Note: the PDK is modified. The flow below ran on ASAP7 with modified .lib files, in which the cells' delays, pin capacitances and power were randomly rescaled. The results are therefore not those of the original ASAP7. The other PDK files (.lef, .gds, wire RC) are unchanged.

**src/rtl/adder_arb.sv**
```systemverilog
// adder_arb: round-robin scheduler sharing one pipelined 2-input adder among
// NUM requesters. Each grant's requester ID rides a tag pipeline matched to the
// adder latency, and the returning sum is registered together with that ID.
// Optional build macro ADDER_ARB_ERR_EN adds a sticky checker on err that flags
// any cycle where the adder's valid_out disagrees with the tag pipeline tail.
module adder_arb #(
    parameter int BITS    = 8,
    parameter int NUM     = 4,
    parameter int LATENCY = 1,
    parameter int IDW     = $clog2(NUM)
) (
    input  logic                  clk,
    input  logic                  rst,
    input  logic                  en,
    input  logic [NUM-1:0]        req_valid,
    output logic [NUM-1:0]        req_ready,
    input  logic [NUM*BITS-1:0]   req_i0,
    input  logic [NUM*BITS-1:0]   req_i1,
    output logic                  add_valid,
    output logic [BITS-1:0]       add_i0,
    output logic [BITS-1:0]       add_i1,
    input  logic [BITS-1:0]       add_o,
    input  logic                  add_valid_out,
    output logic                  rsp_valid,
    output logic [IDW-1:0]        rsp_id,
    output logic [BITS-1:0]       rsp_data,
    output logic                  err
);

    // Requester index reached by stepping 'off' places past 'base', modulo NUM.
    function automatic logic [IDW-1:0] rr_index(input logic [IDW-1:0] base, input int off);
        int s;
        s = int'(base) + off;
        if (s >= NUM) begin
            s = s - NUM;
        end
        return s[IDW-1:0];
    endfunction

    logic [IDW-1:0]  ptr_q;
    logic [IDW-1:0]  ptr_d;
    logic            found;
    logic [IDW-1:0]  grant_id;
    logic            grant;
    logic [BITS-1:0] op0_arr [NUM];
    logic [BITS-1:0] op1_arr [NUM];

    logic            tv_q  [LATENCY];
    logic [IDW-1:0]  tid_q [LATENCY];
    logic            tail_tv;
    logic [IDW-1:0]  tail_tid;
    logic            rsp_fire;

    logic            rsp_valid_q;
    logic [IDW-1:0]  rsp_id_q;
    logic [BITS-1:0] rsp_data_q;

    // Unpack the flat operand buses into per-requester lanes.
    generate
        for (genvar gi = 0; gi < NUM; gi++) begin : g_unpack
            assign op0_arr[gi] = req_i0[gi*BITS +: BITS];
            assign op1_arr[gi] = req_i1[gi*BITS +: BITS];
        end
    endgenerate

    // Round-robin search: first valid requester starting at ptr, wrapping.
    always_comb begin
        found    = 1'b0;
        grant_id = '0;
        for (int off = 0; off < NUM; off++) begin
            if (!found && req_valid[rr_index(ptr_q, off)]) begin
                found    = 1'b1;
                grant_id = rr_index(ptr_q, off);
            end
        end
    end

    assign grant = en & found;

    // Grant decode and operand issue; outputs are zero when nothing is granted.
    always_comb begin
        req_ready = '0;
        add_i0    = '0;
        add_i1    = '0;
        ptr_d     = ptr_q;
        if (grant) begin
            req_ready[grant_id] = 1'b1;
            add_i0              = op0_arr[grant_id];
            add_i1              = op1_arr[grant_id];
            ptr_d               = (grant_id == IDW'(NUM - 1)) ? '0 : grant_id + 1'b1;
        end
    end

    assign add_valid = grant;

    // Priority pointer: moves one past the last granted requester.
    always_ff @(posedge clk) begin
        if (rst) begin
            ptr_q <= '0;
        end else begin
            ptr_q <= ptr_d;
        end
    end

    // Tag pipeline carrying {valid, requester ID} alongside the adder.
    always_ff @(posedge clk) begin
        if (rst) begin
            for (int i = 0; i < LATENCY; i++) begin
                tv_q[i]  <= 1'b0;
                tid_q[i] <= '0;
            end
        end else begin
            tv_q[0]  <= grant;
            tid_q[0] <= grant ? grant_id : '0;
            for (int i = 1; i < LATENCY; i++) begin
                tv_q[i]  <= tv_q[i-1];
                tid_q[i] <= tid_q[i-1];
            end
        end
    end

    assign tail_tv  = tv_q[LATENCY-1];
    assign tail_tid = tid_q[LATENCY-1];
    assign rsp_fire = add_valid_out & tail_tv;

    // Response register; ID and data hold their last value between results.
    always_ff @(posedge clk) begin
        if (rst) begin
            rsp_valid_q <= 1'b0;
            rsp_id_q    <= '0;
            rsp_data_q  <= '0;
        end else begin
            rsp_valid_q <= rsp_fire;
            if (rsp_fire) begin
                rsp_id_q   <= tail_tid;
                rsp_data_q <= add_o;
            end
        end
    end

    assign rsp_valid = rsp_valid_q;
    assign rsp_id    = rsp_id_q;
    assign rsp_data  = rsp_data_q;

`ifdef ADDER_ARB_ERR_EN
    localparam int MW = $clog2(LATENCY + 1);
    logic [MW-1:0] mask_q;
    logic          err_q;

    // Sticky mismatch checker, blind for LATENCY cycles after reset so that
    // results already inside the adder at reset time are not flagged.
    always_ff @(posedge clk) begin
        if (rst) begin
            mask_q <= MW'(LATENCY);
            err_q  <= 1'b0;
        end else begin
            if (mask_q != '0) begin
                mask_q <= mask_q - 1'b1;
            end else if (add_valid_out != tail_tv) begin
                err_q <= 1'b1;
            end
        end
    end

    assign err = err_q;
`else
    assign err = 1'b0;
`endif

endmodule

```
**config.mk**
```make
export PLATFORM = asap7
export DESIGN_NAME = adder_arb
export DESIGN_NICKNAME = d
export VERILOG_FILES = /design/src/rtl/adder_arb.sv
export SDC_FILE = /design/constraint.sdc
export NUM_CORES = 1
export LEC_CHECK = 0
export ABC_AREA = 1
export BUFFER_PORTS_ARGS = -buffer_cell BUFx3_ASAP7_75t_R
export CAP_MARGIN = 20
export CORE_AREA = 1 1 7.8 11.3
export CORNER = TC
export CTS_CLUSTER_DIAMETER = 25
export DETAILED_ROUTE_END_ITERATION = 16
export DIE_AREA = 0 0 8.8 12.3
export PLACE_DENSITY = 0.81
export SYNTH_ARGS = -nofsm -noshare
export SYNTH_HDL_FRONTEND = slang
export SYNTH_SLANG_ARGS = --single-unit
export TC_NLDM_LIB_FILES = /design/modified/asap7sc7p5t_AO_RVT_TT_nldm_211120.lib /design/modified/asap7sc7p5t_INVBUF_RVT_TT_nldm_220122.lib /design/modified/asap7sc7p5t_OA_RVT_TT_nldm_211120.lib /design/modified/asap7sc7p5t_SIMPLE_RVT_TT_nldm_211120.lib /design/modified/asap7sc7p5t_SEQ_RVT_TT_nldm_220123.lib
```
**constraint.sdc**
```tcl
# times in ps, capacitances in fF
create_clock -name clk -period 510 [get_ports clk]
set_clock_uncertainty 5 [all_clocks]
set_input_delay 51 -clock clk [delete_from_list [all_inputs] [get_ports clk]]
set_output_delay 51 -clock clk [all_outputs]
set_load 1 [all_outputs]
```
**asap7_excerpts/config.mk**
```make
# From asap7/config.mk (excerpt)
# A value set with ?= is a default, which the design's own settings replace.
export DONT_USE_CELLS          = *x1p*_ASAP7* *xp*_ASAP7*
export DONT_USE_CELLS          += SDF* ICG*
export IO_PLACER_H             ?= M4
export IO_PLACER_V             ?= M5
export PLACE_DENSITY ?= 0.60
export MIN_ROUTING_LAYER       ?= M2
export MIN_CLK_ROUTING_LAYER   ?= M4
export MAX_ROUTING_LAYER       ?= M7
```
**asap7_excerpts/tech.lef**
```lef
# From asap7/lef/asap7_tech_1x_201209.lef (excerpt)
LAYER M2
  TYPE ROUTING ;
  DIRECTION HORIZONTAL ;
  WIDTH 0.018 ;
  PITCH 0.045 0.036 ;
END M2
LAYER M3
  TYPE ROUTING ;
  DIRECTION VERTICAL ;
  PITCH 0.036 ;
  WIDTH 0.018 ;
END M3
LAYER M4
  TYPE ROUTING ;
  DIRECTION HORIZONTAL ;
  PITCH 0.048 ;
  WIDTH 0.024 ;
END M4
LAYER M5
  TYPE ROUTING ;
  DIRECTION VERTICAL ;
  PITCH 0.048 ;
  WIDTH 0.024 ;
END M5
LAYER M6
  TYPE ROUTING ;
  DIRECTION HORIZONTAL ;
  PITCH 0.064 ;
  WIDTH 0.032 ;
END M6
LAYER M7
  TYPE ROUTING ;
  DIRECTION VERTICAL ;
  PITCH 0.064 ;
  WIDTH 0.032 ;
  TYPE ROUTING ;
  DIRECTION VERTICAL ;
END M7
# From asap7/lef/asap7sc7p5t_28_R_1x_220121a.lef (excerpt)
SITE asap7sc7p5t
  CLASS CORE ;
  SIZE 0.054 BY 0.270 ;
END asap7sc7p5t
```
**asap7_excerpts/setRC.tcl**
```tcl
# From asap7/setRC.tcl (excerpt)
# kohm/um and fF/um, for estimates until the routed wires are extracted.
set_layer_rc -layer M2 -resistance 4.62311E-02 -capacitance 1.84542E-01
set_layer_rc -layer M3 -resistance 3.63251E-02 -capacitance 1.53955E-01
set_layer_rc -layer M4 -resistance 2.03083E-02 -capacitance 1.89434E-01
set_layer_rc -layer M5 -resistance 1.93005E-02 -capacitance 1.71593E-01
set_layer_rc -layer M6 -resistance 1.18619E-02 -capacitance 1.76146E-01
set_layer_rc -layer M7 -resistance 1.25311E-02 -capacitance 1.47030E-01
set_wire_rc -signal -resistance 3.23151E-02 -capacitance 1.73323E-01
set_wire_rc -clock -resistance 5.13971E-02 -capacitance 1.44549E-01
```
**asap7_excerpts/modified/cells.lib**
```liberty
/* Modified .lib (not the original ASAP7 values) */
/* Excerpt of the modified library that the flow read. It holds, for a selection of cell families,
   the type with the most total area after synthesis of run 1. It also covers part of the worst
   setup path after synthesis of run 1. Delay tables are given for some arcs of that path, cut to
   the rows and columns near its slews and loads. Where several tables fit an arc's edges, the
   slowest sets its delay; tables that set no delay on this path are left out. Further tables are
   examples, with their first few index points only. Units and nominal conditions, the same in each
   file, are given once. Other cells, attributes and tables are omitted. */
/* /design/modified/asap7sc7p5t_AO_RVT_TT_nldm_211120.lib (modified) */
library (asap7sc7p5t_AO_RVT_TT_nldm_211120) {
  delay_model : table_lookup;
  capacitive_load_unit (1,ff);
  leakage_power_unit : "1pW";
  time_unit : "1ps";
  voltage_unit : "1V";
  nom_voltage : 0.7;
  lu_table_template (delay_template_7x7_x1) {
    variable_1 : input_net_transition;
    variable_2 : total_output_net_capacitance;
  }
  power_lut_template (power_template_7x7_x1) {
    variable_1 : input_transition_time;
    variable_2 : total_output_net_capacitance;
  }
  cell (AOI211x1_ASAP7_75t_R) {
    area : 0.17496;
    leakage_power () {
      value : 91.6663;
    }
    pin (Y) {
      direction : output;
      function : "(!A1 * !B * !C) + (!A2 * !B * !C)";
      max_capacitance : 46.08;
      timing () {
        related_pin : "A1";
        timing_sense : negative_unate;
        timing_type : combinational;
        cell_rise (delay_template_7x7_x1) {
          index_1 ("20, 40");
          index_2 ("0.72, 1.44");
          values ( \
            "12.9017, 16.1808", \
            "15.2698, 18.9452" \
          );
        }
      }
      internal_power () {
        related_pin : "C";
        when : "(!A1 * !A2 * !B)";
        rise_power (power_template_7x7_x1) {
          index_1 ("5, 10");
          index_2 ("0.72, 1.44");
          values ( \
            "0.201198, 0.203838", \
            "0.196277, 0.198825" \
          );
        }
      }
    }
    pin (A1) {
      direction : input;
      capacitance : 0.911701;
      rise_capacitance : 0.902831;
      fall_capacitance : 0.911701;
    }
    pin (A2) {
      direction : input;
      capacitance : 1.00461;
      rise_capacitance : 0.987094;
      fall_capacitance : 1.00461;
    }
    pin (B) {
      direction : input;
      capacitance : 0.977546;
      rise_capacitance : 0.962329;
      fall_capacitance : 0.977546;
    }
    pin (C) {
      direction : input;
      capacitance : 1.07025;
      rise_capacitance : 1.07025;
      fall_capacitance : 1.0695;
    }
  }
}
/* /design/modified/asap7sc7p5t_INVBUF_RVT_TT_nldm_220122.lib (modified) */
library (asap7sc7p5t_INVBUF_RVT_TT_nldm_211120) {
  lu_table_template (delay_template_7x7_x1) {
    variable_1 : input_net_transition;
    variable_2 : total_output_net_capacitance;
  }
  cell (BUFx2_ASAP7_75t_R) {
    area : 0.0729;
    leakage_power () {
      value : 94.1339;
    }
    pin (Y) {
      direction : output;
      function : "A";
      max_capacitance : 92.16;
    }
    pin (A) {
      direction : input;
      capacitance : 0.641135;
      rise_capacitance : 0.641135;
      fall_capacitance : 0.641076;
    }
  }
  cell (BUFx5_ASAP7_75t_R) {
    area : 0.11664;
    pin (Y) {
      direction : output;
      function : "A";
      max_capacitance : 184.32;
      timing () {
        related_pin : "A";
        timing_sense : positive_unate;
        timing_type : combinational;
        cell_rise (delay_template_7x7_x1) {
          index_1 ("5, 10, 20");
          index_2 ("11.52, 23.04, 46.08");
          values ( \
            "30.6396, 40.9522, 60.9134", \
            "32.4275, 42.7527, 62.8201", \
            "36.2017, 46.5483, 66.5584" \
          );
        }
      }
    }
    pin (A) {
      direction : input;
      capacitance : 0.755756;
      rise_capacitance : 0.755756;
      fall_capacitance : 0.755248;
    }
  }
  cell (INVx1_ASAP7_75t_R) {
    area : 0.04374;
    leakage_power () {
      value : 32.7416;
    }
    pin (Y) {
      direction : output;
      function : "!A";
      max_capacitance : 46.08;
      timing () {
        related_pin : "A";
        timing_sense : negative_unate;
        timing_type : combinational;
        cell_rise (delay_template_7x7_x1) {
          index_1 ("20, 40, 80");
          index_2 ("2.88, 5.76");
          values ( \
            "28.7839, 44.1422", \
            "38.4011, 54.3482", \
            "52.6874, 73.8747" \
          );
        }
      }
    }
    pin (A) {
      direction : input;
      capacitance : 0.905095;
      rise_capacitance : 0.905095;
      fall_capacitance : 0.904685;
    }
  }
}
/* /design/modified/asap7sc7p5t_OA_RVT_TT_nldm_211120.lib (modified) */
library (asap7sc7p5t_OA_RVT_TT_nldm_211120) {
  lu_table_template (delay_template_7x7_x1) {
    variable_1 : input_net_transition;
    variable_2 : total_output_net_capacitance;
  }
  power_lut_template (power_template_7x7_x1) {
    variable_1 : input_transition_time;
    variable_2 : total_output_net_capacitance;
  }
  cell (OAI21x1_ASAP7_75t_R) {
    area : 0.11664;
    leakage_power () {
      value : 96.6586;
    }
    pin (Y) {
      direction : output;
      function : "(!A1 * !A2) + (!B)";
      max_capacitance : 46.08;
      timing () {
        related_pin : "B";
        timing_sense : negative_unate;
        timing_type : combinational;
        when : "(!A1 * A2)";
        cell_fall (delay_template_7x7_x1) {
          index_1 ("10, 20, 40");
          index_2 ("0.72, 1.44");
          values ( \
            "9.42279, 11.4072", \
            "11.9213, 14.406", \
            "15.3394, 18.6658" \
          );
        }
      }
      internal_power () {
        related_pin : "B";
        when : "(!A1 * A2)";
        rise_power (power_template_7x7_x1) {
          index_1 ("5, 10");
          index_2 ("0.72, 1.44, 2.88");
          values ( \
            "0.200609, 0.202764, 0.206226", \
            "0.194766, 0.198668, 0.200087" \
          );
        }
      }
    }
    pin (A1) {
      direction : input;
      capacitance : 1.24589;
      rise_capacitance : 1.24589;
      fall_capacitance : 1.2287;
    }
    pin (A2) {
      direction : input;
      capacitance : 1.0668;
      rise_capacitance : 1.0668;
      fall_capacitance : 1.06671;
    }
    pin (B) {
      direction : input;
      capacitance : 1.40077;
      rise_capacitance : 1.39838;
      fall_capacitance : 1.40077;
    }
  }
}
/* /design/modified/asap7sc7p5t_SIMPLE_RVT_TT_nldm_211120.lib (modified) */
library (asap7sc7p5t_SIMPLE_RVT_TT_nldm_211120) {
  lu_table_template (delay_template_7x7_x1) {
    variable_1 : input_net_transition;
    variable_2 : total_output_net_capacitance;
  }
  cell (AND2x2_ASAP7_75t_R) {
    area : 0.08748;
    leakage_power () {
      value : 103.352;
    }
    pin (Y) {
      direction : output;
      function : "(A * B)";
      max_capacitance : 92.16;
      timing () {
        related_pin : "A";
        timing_sense : positive_unate;
        timing_type : combinational;
        cell_rise (delay_template_7x7_x1) {
          index_1 ("5, 10");
          index_2 ("1.44, 2.88");
          values ( \
            "23.3497, 27.6554", \
            "24.8052, 29.0979" \
          );
        }
      }
    }
    pin (A) {
      direction : input;
      capacitance : 0.647657;
      rise_capacitance : 0.647657;
      fall_capacitance : 0.629938;
    }
    pin (B) {
      direction : input;
      capacitance : 0.705271;
      rise_capacitance : 0.704874;
      fall_capacitance : 0.705271;
    }
  }
  cell (NAND2x1_ASAP7_75t_R) {
    area : 0.08748;
    leakage_power () {
      value : 102.184;
    }
    pin (Y) {
      direction : output;
      function : "(!A) + (!B)";
      max_capacitance : 46.08;
      timing () {
        related_pin : "A";
        timing_sense : negative_unate;
        timing_type : combinational;
        cell_rise (delay_template_7x7_x1) {
          index_1 ("5, 10, 20");
          index_2 ("0.72, 1.44");
          values ( \
            "13.8015, 17.7439", \
            "16.083, 20.1548", \
            "20.9484, 24.9435" \
          );
        }
      }
    }
    pin (A) {
      direction : input;
      capacitance : 1.17832;
      rise_capacitance : 1.17832;
      fall_capacitance : 1.13523;
    }
    pin (B) {
      direction : input;
      capacitance : 1.17849;
      rise_capacitance : 1.17672;
      fall_capacitance : 1.17849;
    }
  }
  cell (NOR2x1_ASAP7_75t_R) {
    area : 0.08748;
    leakage_power () {
      value : 74.6771;
    }
    pin (Y) {
      direction : output;
      function : "(!A * !B)";
      max_capacitance : 46.08;
      timing () {
        related_pin : "B";
        timing_sense : negative_unate;
        timing_type : combinational;
        cell_rise (delay_template_7x7_x1) {
          index_1 ("20, 40, 80");
          index_2 ("0.72, 1.44, 2.88, 5.76");
          values ( \
            "16.4524, 21.2058, 28.9748, 44.0816", \
            "21.0053, 27.3546, 37.3332, 52.8594", \
            "26.6664, 35.3197, 48.6431, 69.5042" \
          );
        }
        cell_fall (delay_template_7x7_x1) {
          index_1 ("20, 40, 80, 160");
          index_2 ("0.72, 1.44, 2.88, 5.76");
          values ( \
            "15.654, 19.8777, 26.6218, 39.2607", \
            "20.4729, 26.2297, 35.1138, 48.7677", \
            "27.0525, 34.7871, 47.0399, 65.2615", \
            "36.1468, 46.7009, 63.3709, 88.5613" \
          );
        }
      }
    }
    pin (A) {
      direction : input;
      capacitance : 1.08147;
      rise_capacitance : 1.04084;
      fall_capacitance : 1.08147;
    }
    pin (B) {
      direction : input;
      capacitance : 1.09855;
      rise_capacitance : 1.09855;
      fall_capacitance : 1.09589;
    }
  }
  cell (OR2x2_ASAP7_75t_R) {
    area : 0.08748;
    leakage_power () {
      value : 85.606;
    }
    pin (Y) {
      direction : output;
      function : "(A) + (B)";
      max_capacitance : 92.16;
      timing () {
        related_pin : "A";
        timing_sense : positive_unate;
        timing_type : combinational;
        cell_rise (delay_template_7x7_x1) {
          index_1 ("5, 10");
          index_2 ("1.44, 2.88");
          values ( \
            "19.6246, 23.203", \
            "21.4958, 25.0911" \
          );
        }
      }
    }
    pin (A) {
      direction : input;
      capacitance : 0.729672;
      rise_capacitance : 0.71346;
      fall_capacitance : 0.729672;
    }
    pin (B) {
      direction : input;
      capacitance : 0.7499;
      rise_capacitance : 0.7499;
      fall_capacitance : 0.748165;
    }
  }
  cell (TIELOx1_ASAP7_75t_R) {
    area : 0.04374;
    leakage_power () {
      value : 1.09269;
    }
    pin (L) {
      direction : output;
      function : "0";
    }
  }
  cell (XOR2x2_ASAP7_75t_R) {
    area : 0.16038;
    leakage_power () {
      value : 181.864;
    }
    pin (Y) {
      direction : output;
      function : "(A * !B) + (!A * B)";
      max_capacitance : 92.16;
      timing () {
        related_pin : "A";
        timing_sense : positive_unate;
        timing_type : combinational;
        when : "!B";
        cell_rise (delay_template_7x7_x1) {
          index_1 ("5, 10");
          index_2 ("1.44, 2.88");
          values ( \
            "17.246, 20.1708", \
            "18.1491, 21.072" \
          );
        }
      }
    }
    pin (A) {
      direction : input;
      capacitance : 1.05896;
      rise_capacitance : 0.965019;
      fall_capacitance : 1.05896;
    }
    pin (B) {
      direction : input;
      capacitance : 1.11784;
      rise_capacitance : 1.11784;
      fall_capacitance : 1.10899;
    }
  }
}
/* /design/modified/asap7sc7p5t_SEQ_RVT_TT_nldm_220123.lib (modified) */
library (asap7sc7p5t_SEQ_RVT_TT_nldm_220123) {
  lu_table_template (delay_template_7x7) {
    variable_1 : input_net_transition;
    variable_2 : total_output_net_capacitance;
  }
  power_lut_template (passive_power_template_7x1) {
    variable_1 : input_transition_time;
  }
  cell (DFFHQNx1_ASAP7_75t_R) {
    area : 0.2916;
    leakage_power () {
      value : 245.819;
    }
    pin (QN) {
      direction : output;
      function : "IQN";
      max_capacitance : 46.08;
      timing () {
        related_pin : "CLK";
        timing_sense : non_unate;
        timing_type : rising_edge;
        cell_fall (delay_template_7x7) {
          index_1 ("5, 10");
          index_2 ("2.88, 5.76");
          values ( \
            "64.8394, 78.5083", \
            "66.7514, 80.4208" \
          );
        }
      }
    }
    pin (CLK) {
      direction : input;
      capacitance : 0.607662;
      rise_capacitance : 0.607318;
      fall_capacitance : 0.607662;
      internal_power () {
        when : "(!D * !QN)";
        fall_power (passive_power_template_7x1) {
          index_1 ("5, 10");
          values ( \
            "0.378732, 0.376467" \
          );
        }
      }
    }
    pin (D) {
      direction : input;
      capacitance : 0.715292;
      rise_capacitance : 0.715292;
      fall_capacitance : 0.711304;
    }
    ff (IQN,IQNN) {
      clocked_on : "CLK";
      next_state : "!D";
    }
  }
}
```
The following results are with the modified .lib, not the original.
After elaboration in Yosys (flattened, before gate mapping)
Memory sizes are Yosys's and may differ from the RTL's. A register that Yosys moved wholly into a read port is not among the register bits.
Index checks and enable logic that the tools add are counted.
- muxes and demuxes: 40
- reductions and logical operators: 9
- $lt $le $gt $ge: 11
- bitwise gates (word level): 3
- add/subtract/negate cells: 8
- equality and inequality tests: 1
- operators by type and width (kind ; count):
    8-bit 2-to-1 mux ; 6
    8-bit binary-select mux with 2-bit select ; 2
    2-bit 2-to-1 mux ; 11
    2-bit by 3-bit < comparator with 1-bit output (second input constant) ; 5
    1-bit 2-to-1 mux ; 15
    3-bit >= comparator (second input constant) ; 4
    1-bit binary-select mux with 2-bit select ; 4
    2-bit by 1-bit subtractor with 2-bit output (second input constant) ; 4
    2-bit by 2-bit adder with 3-bit output (second input constant) ; 2
    1-bit logical AND ; 4
    4-bit 2-to-1 mux ; 1
    2-bit by 1-bit adder with 3-bit output (second input constant) ; 1
    2-bit by 3-bit >= comparator with 1-bit output (second input constant) ; 1
    1-bit logical NOT ; 3
    2-bit NOT with 3-bit output ; 1
    2-bit by 1-bit adder with 2-bit output (second input constant) ; 1
    1-bit AND ; 2
    1-bit demux with 2-bit select ; 1
    2-bit == test (second input constant) ; 1
    2-bit by 1-bit >= comparator with 1-bit output (second input constant) ; 1
    2-bit OR reduction ; 1
    1-bit OR reduction ; 1
- RAM bits: 3
- output and inout port bits: 33
- memories: 2
- register bits after elaboration: 11
- input bits: 80
- logic and storage cells: 77
- memories (memory ; words ; width ; read ports ; clocked after Yosys merged registers in ; wr ports ; line ; RTL):
    tid_q ; 1 ; 2 ; 1 ; 1 ; 1 ; 49 ; logic [IDW-1:0] tid_q [LATENCY];
    tv_q ; 1 ; 1 ; 1 ; 0 ; 1 ; 48 ; logic tv_q [LATENCY];

Depth between registers and ports, before layout
Gate-level depths: netlist of run 1.
- depth after elaboration: 19
- gate-level depth with buffers: 10
- depth with buffers taken out: 9

Least setup slack after synthesis of run 1
OpenSTA, ideal clock, no wires.
- kind: register to output
- from: reg ptr_q[0]
- to: out add_i0[0]
- path buffers: 2
- required time: 454.0 ps
- slack: 117.2 ps
- arrival: 336.8 ps
- cell stages (with the launch flop): 10
- cells stage by stage: DFFHQNx1 INVx1 AOI211x1 NOR2x1 NOR2x1 AOI211x1 BUFx5 BUFx4f OAI21x1 AOI21x1
- longest elaborated chain between the ends: 19
- elaborated cells on any way between the ends: 43
- classes of those cells: 7 x add/sub; 4 x order compare; 24 x mux; 2 x bitwise; 6 x reduce/logical
- ends and longest elaborated chain (item ; line ; RTL):
    from (decl) ; 40 ; logic [IDW-1:0] ptr_q;
    from (signal assigned) ; 101 ; ptr_q <= ptr_d;
    branches (longest 18 deep; another with 2-bit by 1-bit adder with 3-bit output) ; -- ;
    8-bit 2-to-1 mux * ; 86 ; if (grant) begin
    to (decl) ; 20 ; output logic [BITS-1:0] add_i0,
Every way passes the cells marked *. The select of a mux whose other input is x is not followed.

Final worst setup path of run 1
- from: reg ptr_q[0]
- to: out add_i0[4]
The elaborated chain is that of the path after synthesis.

Use of the excerpt's cells after synthesis of run 1
- cells by type (cell type ; count ; area of all instances (µm²)):
    AOI211x1 ; 35 ; 6.124
    DFFHQNx1 ; 16 ; 4.666
    OAI21x1 ; 39 ; 4.549
    INVx1 ; 87 ; 3.805
    NOR2x1 ; 24 ; 2.100
    BUFx2 ; 15 ; 1.094
    NAND2x1 ; 6 ; 0.525
    AND2x2 ; 3 ; 0.262
    OR2x2 ; 2 ; 0.175
    XOR2x2 ; 1 ; 0.160
    BUFx5 ; 1 ; 0.117
    TIELOx1 ; 1 ; 0.044
    other types (11) ; 86 ; 9.550
    all cells ; 316 ; 33.170

Cell delays on the worst setup path before layout of run 1
OpenSTA, ideal clock, no wires.
- kind: register to output
- clock arrival at the launching flip-flop: 0.0 ps
- arcs (cell type ; pins ; edge in and out ; input transition (ps) ; fanout ; output load (fF) ; arc delay (ps) ; arrival at the output (ps)):
    DFFHQNx1 ; CLK -> QN ; rise -> fall ; 0.0 ; 4 ; 4.06 ; 68.5 ; 68.5
    INVx1 ; A -> Y ; fall -> rise ; 46.7 ; 5 ; 5.28 ; 54.8 ; 123.3
    AOI211x1 ; A1 -> Y ; rise -> fall ; 73.6 ; 3 ; 3.23 ; 34.3 ; 157.6
    NOR2x1 ; B -> Y ; fall -> rise ; 45.1 ; 2 ; 2.17 ; 33.6 ; 191.2
    NOR2x1 ; B -> Y ; rise -> fall ; 42.1 ; 2 ; 1.86 ; 29.3 ; 220.5
    AOI211x1 ; A1 -> Y ; fall -> rise ; 30.7 ; 1 ; 0.76 ; 14.3 ; 234.8
    BUFx5 ; A -> Y ; rise -> rise ; 17.5 ; 10 ; 12.41 ; 36.0 ; 270.9
    BUFx4f ; A -> Y ; rise -> rise ; 29.9 ; 10 ; 13.65 ; 38.0 ; 308.9
    OAI21x1 ; B -> Y ; rise -> fall ; 36.4 ; 1 ; 1.23 ; 17.0 ; 325.9
    AOI21x1 ; A1 -> Y ; fall -> rise ; 18.8 ; 1 ; 1.00 ; 10.9 ; 336.8
- arrival: 336.8 ps
- required time: 454.0 ps
- slack: 117.2 ps

The following results are with the modified .lib, not the original.
==> run summary, run 1 <==
RUN STATUS
-----------------------------------------------------------------------------------------------------------------
Outcome ............................................................................................    completed

POWER
-----------------------------------------------------------------------------------------------------------------
Part of the power in registers .....................................................................        11.0%
Power Density ...................................................................................... 5950 nW/um^2
Leakage power of the design ........................................................................      29.7 nW
Combinational share of power .......................................................................        81.8%
Switching power total ..............................................................................       173 uW
Internal power component ...........................................................................      96.3 uW
Maximum vdd drop ...................................................................................      2.09 mV
Clock group share of total power ...................................................................         7.1%
Final Power ........................................................................................       269 uW
Switching portion of total power ...................................................................        64.2%

PLACE
-----------------------------------------------------------------------------------------------------------------
GPL Wtd Cong .......................................................................................        0.570
DP HPWL ............................................................................................       687 um
Number of input and output port buffers inserted ...................................................          111

YOSYS
-----------------------------------------------------------------------------------------------------------------
Fraction of synthesized cell area in xor and xnor cells ............................................       0.484%
Post-synthesis cell type count .....................................................................           23
Combinational family with the most area after synthesis ............................................ compound AO/OA/AOI/OAI gates
Post-synthesis instance area .......................................................................   33.2 sq um
Complex-gate fraction of the synthesized area ......................................................        56.7%
Post-synthesis sequential element count ............................................................           16
Total number of yosys warnings .....................................................................            1
Synth Net Count ....................................................................................          396
Post-synthesis instance total ......................................................................          316
Syn_area_per_cell ..................................................................................  0.105 sq um
Arithmetic-cell share of the synthesized area counting full adders, half adders and majority gates .           0%
Simple-gate area share of the yosys netlist ........................................................        10.5%
Sequential element share of the synthesized area ...................................................        14.1%

GRT
-----------------------------------------------------------------------------------------------------------------
Total gr overflow ..................................................................................            0
Global-route wire length before repair .............................................................      1370 um
Via count of the first global-routing pass .........................................................        3,169
Maximum number of pins on one net before global-route repair .......................................           33
Global-route total usage across every layer ........................................................        9.69%

ROUTING
-----------------------------------------------------------------------------------------------------------------
M3 layer wire length in the routed design ..........................................................       433 um
Starting DRT DRC Count .............................................................................           88
WL/cell ............................................................................................      1.69 um
DRT antenna net count ..............................................................................            0
Total routed wirelength ............................................................................       844 um
Via count normalized by instance count .............................................................         6.15
M4 wire length .....................................................................................        61 um
Routed length on M2 ................................................................................       273 um
Number of vias after detailed routing ..............................................................        3,061
Number of iterations in the first detailed-routing pass ............................................            3
DRC viols ..........................................................................................            0

LAYOUT
-----------------------------------------------------------------------------------------------------------------
Combined flip-flop and latch cell area .............................................................   4.68 sq um
Antenna cells ......................................................................................            0
Area growth syn-to-layout ..........................................................................        36.4%
Fraction of final layout cells sized beyond drive strength 1 .......................................        35.8%
Multi-input combinational cell area ................................................................   22.5 sq um
Top library cells by usage in the layout, fill and taps aside ...................................... BUFx3 (120), INVx1 (86), AOI21x1 (43), OAI21x1 (39), AOI211x1 (35)
Layout filler cell count ...........................................................................          363
Most frequent standard cell in the layout excluding fill and tap cells .............................        BUFx3
Final #Nets ........................................................................................          505

TIMING
-----------------------------------------------------------------------------------------------------------------
Finish-stage setup viols ...........................................................................            0
Hold slack .........................................................................................      9.28 ps
Maximum frequency from static timing analysis ......................................................     2030 MHz
Final Max Slew Viols ...............................................................................            0
Endpoints failing hold .............................................................................            0
Final period util ..................................................................................        96.7%
Relative slew slack ................................................................................        59.8%
Actual transition at the worst max-transition pin ..................................................       129 ps
Clock period minus final worst setup slack .........................................................       493 ps

HOLD PATH
-----------------------------------------------------------------------------------------------------------------
Tightest Hold Check Type ...........................................................................       in2reg

CLOCK TREE
-----------------------------------------------------------------------------------------------------------------
Number of clock sinks ..............................................................................           16
Worst skew pair latency ............................................................................        50 ps
CTS root buf .......................................................................................        BUFx2
CTS tree ...........................................................................................         done
Number of hold buffers added after CTS .............................................................            0
Largest buffer count on any clock path .............................................................            2
Total number of H-tree levels ......................................................................            1
Total clock buffers created by CTS .................................................................            3
Clock slew at the register clock pins of the worst setup and hold paths ............................        35 ps

SETUP PATH
-----------------------------------------------------------------------------------------------------------------
Start-to-end type of the worst setup path ..........................................................      reg2out
CP max FO ..........................................................................................            9
WP data arrival ....................................................................................       437 ps
Type of origin of the critical path ................................................................    flip-flop
Worst path required time ...........................................................................       454 ps
Endpoint class of the critical path ................................................................   output pin

FLOORPLANNING
-----------------------------------------------------------------------------------------------------------------
Core region area ...................................................................................   67.4 sq um
Height of the chip .................................................................................      12.3 um
Effective utilization at floorplan .................................................................        49.2%
Area enclosed by the die boundary ..................................................................    108 sq um
Standard-cell row count ............................................................................           37
Top-level I/O count ................................................................................          113
Die X-Extent .......................................................................................      8.80 um

RUN
-----------------------------------------------------------------------------------------------------------------
# Max-Cap Violations ...............................................................................            0

cells by family (layout without fill, tap and decap cells):
logic type | after synthesis | count (layout)
AOI/OAI and AO/OA | 147 | 147
buffers and inverters | 112 | 220
and+or+nand+nor | 39 | 39
DFF | 16 | 16
other | 1 | 1
xor gates and xnor gates | 1 | 1
routing by layer:
layer	track usage, %	part of all wire (%)	up-vias
M2	18.8	32	1553
M6	0	0	0
M3	20.9	51	195
M1	-	-	1247
M4	1.72	7.2	66
M5	5.52	9.0	0
M7	0	0	-
area by class of cell:
type                       count  share of cell area, %
sequential                    16                   10.3
multi-input combinational    187                   49.6
tap                           74                   4.77
tie                            1                 0.0967
inverter                      88                   8.64
clock buffer                   4                  0.741
timing repair buffer         128                   25.8
path summary, 6_finish.rpt:
path | from | end | slack [ps] | cells past startpoint
setup / recovery | ptr_q[0] | add_i0[4] | 17 | 11
hold / removal | rst | ptr_q[0] | 9 | 3
hold reg to reg | ptr_q[1] | ptr_q[1] | 73 | 2
setup reg to reg | ptr_q[0] | ptr_q[1] | 141 | 9
Yosys cell counts:
cell type,number,area (sq um)
INVx1,87,3.81
AOI21x1,43,5.02
OAI21x1,39,4.55
AOI211x1,35,6.12
NOR2x1,24,2.10
AO21x1,18,1.57
DFFHQNx1,16,4.67
BUFx2,15,1.09
OA211x2,10,1.17
NAND2x1,6,0.525
AND2x2,3,0.262
AND3x1,3,0.262
BUFx3,3,0.262
BUFx4f,3,0.350
BUFx6f,2,0.292
OR2x2,2,0.175
AO211x2,1,0.233
AOI22x1,1,0.146
BUFx5,1,0.117
INVx4,1,0.0875
NOR3x1,1,0.160
TIELOx1,1,0.0437
XOR2x2,1,0.160
flip-flops by register name, summed over array words and instances (netlist names):
name	count
ptr_q	2
rsp_data	8
rsp_id	2
rsp_valid	1
tid_q	2
tv_q	1
metrics by stage:
stage | cell area [sq um] | worst slack, ps | cells | utilization, % | TNS (ps)
2_1_floorplan | 33.2 | 117 | 316 | - | 0
3_3_place_gp | 43.9 | 75.0 | 487 | 65.1 | 0
3_5_place_dp | 43.9 | 66.7 | 487 | 65.1 | 0
4_1_cts | 44.3 | 4.04 | 491 | 65.6 | 0
5_1_grt | 45.2 | -0.530 | 498 | 67.1 | -0.530
6_report | 45.2 | 17.1 | 498 | 67.1 | 0
repair_timing:
| action | 4_1_cts | 5_1_grt |
|---|---|---|
| gates resized for setup | 0 | 9 |
| setup buffers | 0 | 6 |
| hold endpoints to repair | 0 | 0 |
| endpoints found under the setup margin | 0 | 19 |
worst max-delay path, cell delays in order, from the launching register on:
cell and delay [ps]:
DFFHQNx2 91, BUFx6f 35, AND2x2 30, AO21x1 28
AO21x1 29, AOI21x1 30, AOI21x1 32, BUFx4f 40
NOR2x1 21, OAI21x1 13, AOI21x1 12, BUFx3 22
power by group through the flow:
stage	Sequential (mW)	Clock, mW	Combinational, mW
finish	0.0297	0.0192	0.220
global route	0.0298	0.0211	0.232
CTS	0.0295	0.0197	0.212
detailed placement	0.0306	0	0.211
global placement	0.0305	0	0.209
floorplan	0.0303	0	0.174
No activity file was read; power rests on OpenSTA's default activity.
==> run 2: changes to the inputs <==
SETUP_SLACK_MARGIN = 30.0   (was unset)
The following results are with the modified .lib, not the original.
==> run summary, run 2 (same netlist as run 1, synthesis figures left out) <==
LAYOUT
--------------------------------------------------------------------------------------
Final non-filler cell area ..............................................   47.1 sq um
Top library cells by usage in the layout, fill and taps aside ........... BUFx3 (123), INVx1 (85), AOI21x1 (43), OAI21x1 (39), AOI211x1 (35)
Final Core Density ......................................................        69.9%
Max FFs per register ....................................................            8
Most frequent standard cell in the layout excluding fill and tap cells ..        BUFx3
Area growth syn-to-layout ...............................................        42.1%
Antenna cells ...........................................................            0
Layout filler cell count ................................................          357
Fraction of final layout cells sized beyond drive strength 1 ............        37.9%
Final #Nets .............................................................          516

HOLD PATH
--------------------------------------------------------------------------------------
Origin of the worst min-delay path ......................................          rst
Tightest Hold Check Type ................................................       in2reg

FLOORPLANNING
--------------------------------------------------------------------------------------
Top-level I/O count .....................................................          113
Standard-cell row count .................................................           37
Area enclosed by the die boundary .......................................    108 sq um
Effective utilization at floorplan ......................................        49.2%
Height of the chip ......................................................      12.3 um
Die X-Extent ............................................................      8.80 um
Core region area ........................................................   67.4 sq um

RUN
--------------------------------------------------------------------------------------
# Max-Cap Violations ....................................................            0

GRT
--------------------------------------------------------------------------------------
Global-route total usage across every layer .............................        10.0%
Total gr overflow .......................................................            0
M4 usage in global routing ..............................................        1.80%
M3 track utilization from global routing ................................        21.7%
Maximum number of pins on one net before global-route repair ............           33
Global-route M2 utilization .............................................        19.5%
Global-route wire length before repair ..................................      1420 um
GR peak layer ...........................................................           M3
Via count of the first global-routing pass ..............................        3,253

CLOCK TREE
--------------------------------------------------------------------------------------
CTS tree ................................................................         done
Clock slew at the register clock pins of the worst setup and hold paths .        35 ps
Number of hold buffers added after CTS ..................................            0
Total number of H-tree levels ...........................................            1
Total clock buffers created by CTS ......................................            3
Worst skew pair latency .................................................        50 ps
CTS root buf ............................................................        BUFx2
Largest buffer count on any clock path ..................................            2
Number of clock sinks ...................................................           16

ROUTING
--------------------------------------------------------------------------------------
Number of vias after detailed routing ...................................        3,098
M4 wire length ..........................................................        69 um
DRT antenna net count ...................................................            0
Number of iterations in the first detailed-routing pass .................            4
DRC viols ...............................................................            0
M3 layer wire length in the routed design ...............................       455 um
Total routed wirelength .................................................       871 um
Via count normalized by instance count ..................................         6.09
WL/cell .................................................................      1.71 um
Routed length on M2 .....................................................       268 um
Starting DRT DRC Count ..................................................           28

SETUP PATH
--------------------------------------------------------------------------------------
CP max FO ...............................................................           32
Endpoint class of the critical path .....................................   output pin
RR Startpoint ...........................................................     ptr_q[0]
WP data arrival .........................................................       415 ps
Worst path required time ................................................       454 ps
Type of origin of the critical path .....................................    flip-flop
Start point of the critical path ........................................     ptr_q[0]
Start-to-end type of the worst setup path ...............................      reg2out

POWER
--------------------------------------------------------------------------------------
Internal power component ................................................       111 uW
Switching power total ...................................................       182 uW
Clock group share of total power ........................................         6.7%
Maximum vdd drop ........................................................      2.13 mV
Power Density ........................................................... 6210 nW/um^2
Leakage power of the design .............................................      31.9 nW
Switching portion of total power ........................................        62.2%
Part of the power in registers ..........................................        10.0%
Combinational share of power ............................................        83.3%

TIMING
--------------------------------------------------------------------------------------
Clock period minus final worst setup slack ..............................       471 ps
Actual transition at the worst max-transition pin .......................       123 ps
Final period util .......................................................        92.4%
Maximum frequency from static timing analysis ...........................     2120 MHz
Relative slew slack .....................................................        61.4%
Final Max Slew Viols ....................................................            0
Finish-stage setup viols ................................................            0
Endpoints failing hold ..................................................            0
Setup Total Neg Slack ...................................................         0 ps
RSZ-0062 raised after global routing ....................................          yes

PLACE
--------------------------------------------------------------------------------------
GPL Wtd Cong ............................................................        0.570
DP HPWL .................................................................       687 um
Post-Place Cell Area ....................................................   43.9 sq um
Number of input and output port buffers inserted ........................          111

RUN STATUS
--------------------------------------------------------------------------------------
Outcome .................................................................    completed

-- run 2: worst max-delay path, cell delays in order (launching register included) --
cell      delay [ps]
DFFHQNx2          80
BUFx6f            30
INVx2             25
AO21x1            29
NOR2x1            24
AOI21x1           21
BUFx4f            52
AOI211x1          28
OAI21x1           21
AOI21x1           11
BUFx3             22
-- run 2: layout make-up --
cell class / instances / area, sq um / share of cell area, %
Inverter: 88 / 3.92 / 8.32
Multi-Input combinational cell: 187 / 22.5 / 47.8
Tap cell: 74 / 2.16 / 4.58
Timing Repair Buffer: 139 / 13.5 / 28.6
Clock buffer: 4 / 0.335 / 0.711
Sequential cell: 16 / 4.68 / 9.93
Tie cell: 1 / 0.0437 / 0.0928
-- run 2: repair_timing --
item | in CTS | in global routing
setup buffers | 13 | 4
pin swaps | 2 | 18
setup endpoints to repair | 19 | 18
resized for setup | 11 | 9
cloned | 1 | 0
-- run 2: final timing paths --
path | to | slack, ps | depth (start not counted)
min | ptr_q[0] | 9 | 3
max | add_i0[5] | 39 | 10
max reg2reg | ptr_q[1] | 143 | 11
min reg2reg | ptr_q[1] | 75 | 2
-- run 2: power by group through the flow --
stage / combinational (mW) / sequential [mW] / clock (mW)
6_report: 0.244 / 0.0293 / 0.0195
5_1_grt: 0.255 / 0.0294 / 0.0211
4_1_cts: 0.232 / 0.0297 / 0.0197
3_5_place_dp: 0.211 / 0.0306 / 0
3_3_place_gp: 0.209 / 0.0305 / 0
2_1_floorplan: 0.174 / 0.0303 / 0
-- run 2: stage by stage --
stage	hold WS, ps	power, mW	instances	setup WS (ps)
3_3_place_gp	71.4	0.240	487	75.0
6_report	9.17	0.293	509	38.6
2_1_floorplan	49.9	0.204	316	117
3_5_place_dp	71.7	0.242	487	66.7
4_1_cts	7.31	0.282	505	26.3
5_1_grt	6.56	0.306	509	18.7
-- run 2: per-layer routing --
metal  vias to the layer above  share of wire, %
M1                        1269                 -
M6                           0                 0
M3                         195                52
M5                           0               9.0
M2                        1564                31
M7                           -                 0
M4                          70               7.9
==> run 3: changes to the inputs <==
clock period = 460 ps   (was 510 ps; I/O delays follow)
The following results are with the modified .lib, not the original.
==> run summary, run 3 (same netlist as run 1, synthesis figures left out) <==
FLOORPLANNING
--------------------------------------------------------------------------------------
Height of the chip ......................................................      12.3 um
Die X-Extent ............................................................      8.80 um
Area enclosed by the die boundary .......................................    108 sq um
Top-level I/O count .....................................................          113
Effective utilization at floorplan ......................................        49.2%
Core region area ........................................................   67.4 sq um
Standard-cell row count .................................................           37

ROUTING
--------------------------------------------------------------------------------------
DRT antenna net count ...................................................            0
Via count normalized by instance count ..................................         6.21
Number of iterations in the first detailed-routing pass .................            3
Total routed wirelength .................................................       901 um
Starting DRT DRC Count ..................................................           19
M3 layer wire length in the routed design ...............................       462 um
WL/cell .................................................................      1.76 um
M4 wire length ..........................................................        73 um
Routed length on M2 .....................................................       292 um
Number of vias after detailed routing ...................................        3,185
DRC viols ...............................................................            0

LAYOUT
--------------------------------------------------------------------------------------
Max FFs per register ....................................................            8
Area growth syn-to-layout ...............................................        44.1%
Most frequent standard cell in the layout excluding fill and tap cells ..        BUFx3
Layout filler cell count ................................................          351
Final #Nets .............................................................          521
Combined flip-flop and latch cell area ..................................   4.68 sq um
Final Core Density ......................................................        70.9%
Top library cells by usage in the layout, fill and taps aside ........... BUFx3 (127), INVx1 (85), AOI21x1 (43), OAI21x1 (39), AOI211x1 (35)
Antenna cells ...........................................................            0
Fraction of final layout cells sized beyond drive strength 1 ............        39.4%
Multi-input combinational cell area .....................................   22.7 sq um

TIMING
--------------------------------------------------------------------------------------
Relative slew slack .....................................................        61.9%
RSZ-0062 raised after global routing ....................................          yes
Final worst setup slack .................................................     -16.3 ps
Maximum frequency from static timing analysis ...........................     2100 MHz
Hold slack ..............................................................      3.72 ps
Clock period minus final worst setup slack ..............................       476 ps
Final Max Slew Viols ....................................................            0
Final period util .......................................................         104%
Actual transition at the worst max-transition pin .......................       122 ps
Setup Total Neg Slack ...................................................      -205 ps
Endpoints failing hold ..................................................            0
Finish-stage setup viols ................................................           19

POWER
--------------------------------------------------------------------------------------
Switching portion of total power ........................................        63.2%
Combinational share of power ............................................        83.9%
Leakage power of the design .............................................      32.8 nW
Maximum vdd drop ........................................................      1.66 mV
Final Power .............................................................       319 uW
Power Density ........................................................... 6680 nW/um^2
Switching power total ...................................................       202 uW
Part of the power in registers ..........................................        10.4%
Internal power component ................................................       118 uW
Clock group share of total power ........................................         5.7%

CLOCK TREE
--------------------------------------------------------------------------------------
Total clock buffers created by CTS ......................................            3
Number of hold buffers added after CTS ..................................            0
Number of clock sinks ...................................................           16
Worst skew pair latency .................................................        50 ps
Largest buffer count on any clock path ..................................            2
Total number of H-tree levels ...........................................            1
CTS tree ................................................................         done
Clock slew at the register clock pins of the worst setup and hold paths .        33 ps
CTS root buf ............................................................        BUFx2

SETUP PATH
--------------------------------------------------------------------------------------
Start point of the critical path ........................................     ptr_q[0]
R2r setup slk ...........................................................        60 ps
Worst path required time ................................................       409 ps
CP bufs+invs ............................................................            3
Start-to-end type of the worst setup path ...............................      reg2out
Cell breakdown of the critical path ..................................... BUFx6f, AND2x4, AOI211x1, NOR2x1, NOR2x1, AOI211x1, BUFx6f, AO21x1, NOR2x1, BUFx3
Critical register-to-register path endpoint .............................     ptr_q[1]
Cell type of the slowest stage on the worst timing path .................     DFFHQNx2
Largest stage delay on the critical path ................................        96 ps
Cell type group with the largest total delay on the critical path ....... simple AND/OR/NAND/NOR gates
Cell depth of the worst flop-to-flop path ...............................           11
RR Startpoint ...........................................................     ptr_q[0]
Cell seen most often among critical-path stages .........................       NOR2x1
Type of origin of the critical path .....................................    flip-flop
CP max FO ...............................................................            7
Endpoint class of the critical path .....................................   output pin
Total number of cells along the worst setup path ........................           10
WP data arrival .........................................................       425 ps
CP endpoint ............................................................. req_ready[2]

RUN STATUS
--------------------------------------------------------------------------------------
Outcome ................................................................. complete, but fails checks
Failing checks .......................................................... setup timing

GRT
--------------------------------------------------------------------------------------
Via count of the first global-routing pass ..............................        3,191
Total gr overflow .......................................................            0
Global-route total usage across every layer .............................        10.4%
Global-route wire length before repair ..................................      1460 um
Maximum number of pins on one net before global-route repair ............           33

PLACE
--------------------------------------------------------------------------------------
Number of input and output port buffers inserted ........................          111
GPL Wtd Cong ............................................................        0.541
DP HPWL .................................................................       686 um
Pre-CTS worst setup slack ...............................................      26.4 ps

HOLD PATH
--------------------------------------------------------------------------------------
Origin of the worst min-delay path ......................................          rst
Tightest Hold Check Type ................................................       in2reg

RUN
--------------------------------------------------------------------------------------
# Max-Cap Violations ....................................................            0

run 3: cell types whose count changed in the layout (fill, tap and decap cells not counted), sizes merged:
cell,delta
INV,-1
BUF,+4
CKINVDC,+1
run 3: worst min path at each step:
stage | to | slack [ps] | depth (start not counted)
after floorplan | ptr_q[0] | 45 | 2
after global placement | ptr_q[1] | 66 | 3
after detailed placement | ptr_q[0] | 66 | 3
after CTS | ptr_q[0] | 4 | 3
after global routing | ptr_q[0] | 2 | 3
final | ptr_q[0] | 4 | 3
run 3: area by class of cell:
class / instances / area share, %
multi-input cells: 187 / 47.5
inverters: 88 / 8.69
clock buffers: 3 / 0.458
tie cells: 1 / 0.0915
repair buffers: 144 / 28.9
well taps: 74 / 4.51
flip-flops and latches: 16 / 9.79
run 3: repair_timing:
item | in CTS | in global routing
endpoints found under the setup margin | 20 | 20
gates cloned | 3 | 0
pin swaps | 20 | 5
gates resized for setup | 40 | 1
setup buffers | 14 | 3
run 3: metrics by stage:
| stage | cell area, sq um | std cells |
|---|---|---|
| final | 47.8 | 513 |
| after global routing | 47.8 | 513 |
| after CTS | 47.5 | 510 |
| after detailed placement | 44.2 | 490 |
| after global placement | 44.2 | 490 |
| after floorplan | 33.2 | 316 |
run 3: layer usage:
layer	GRT usage (%)	vias to the layer above	share of wire, %
M7	0	-	0
M6	0	0	0
M5	4.69	0	8.1
M4	1.99	66	8.1
M3	22.6	205	51
M2	20.8	1636	32
M1	-	1278	-
run 3: power groups by stage:
stage / sequential, mW / clock [mW] / combinational (mW)
after floorplan: 0.0336 / 0 / 0.193
after detailed placement: 0.0340 / 0 / 0.236
final: 0.0334 / 0.0181 / 0.268
after global placement: 0.0340 / 0 / 0.234
after CTS: 0.0333 / 0.0186 / 0.264
after global routing: 0.0335 / 0.0199 / 0.281
run 3: tightest hold or removal path: cells and delay by family:
kind / cells / cell delay, ps
AOI/OAI and AO/OA: 2 / 18
buffers and inverters: 1 / 17
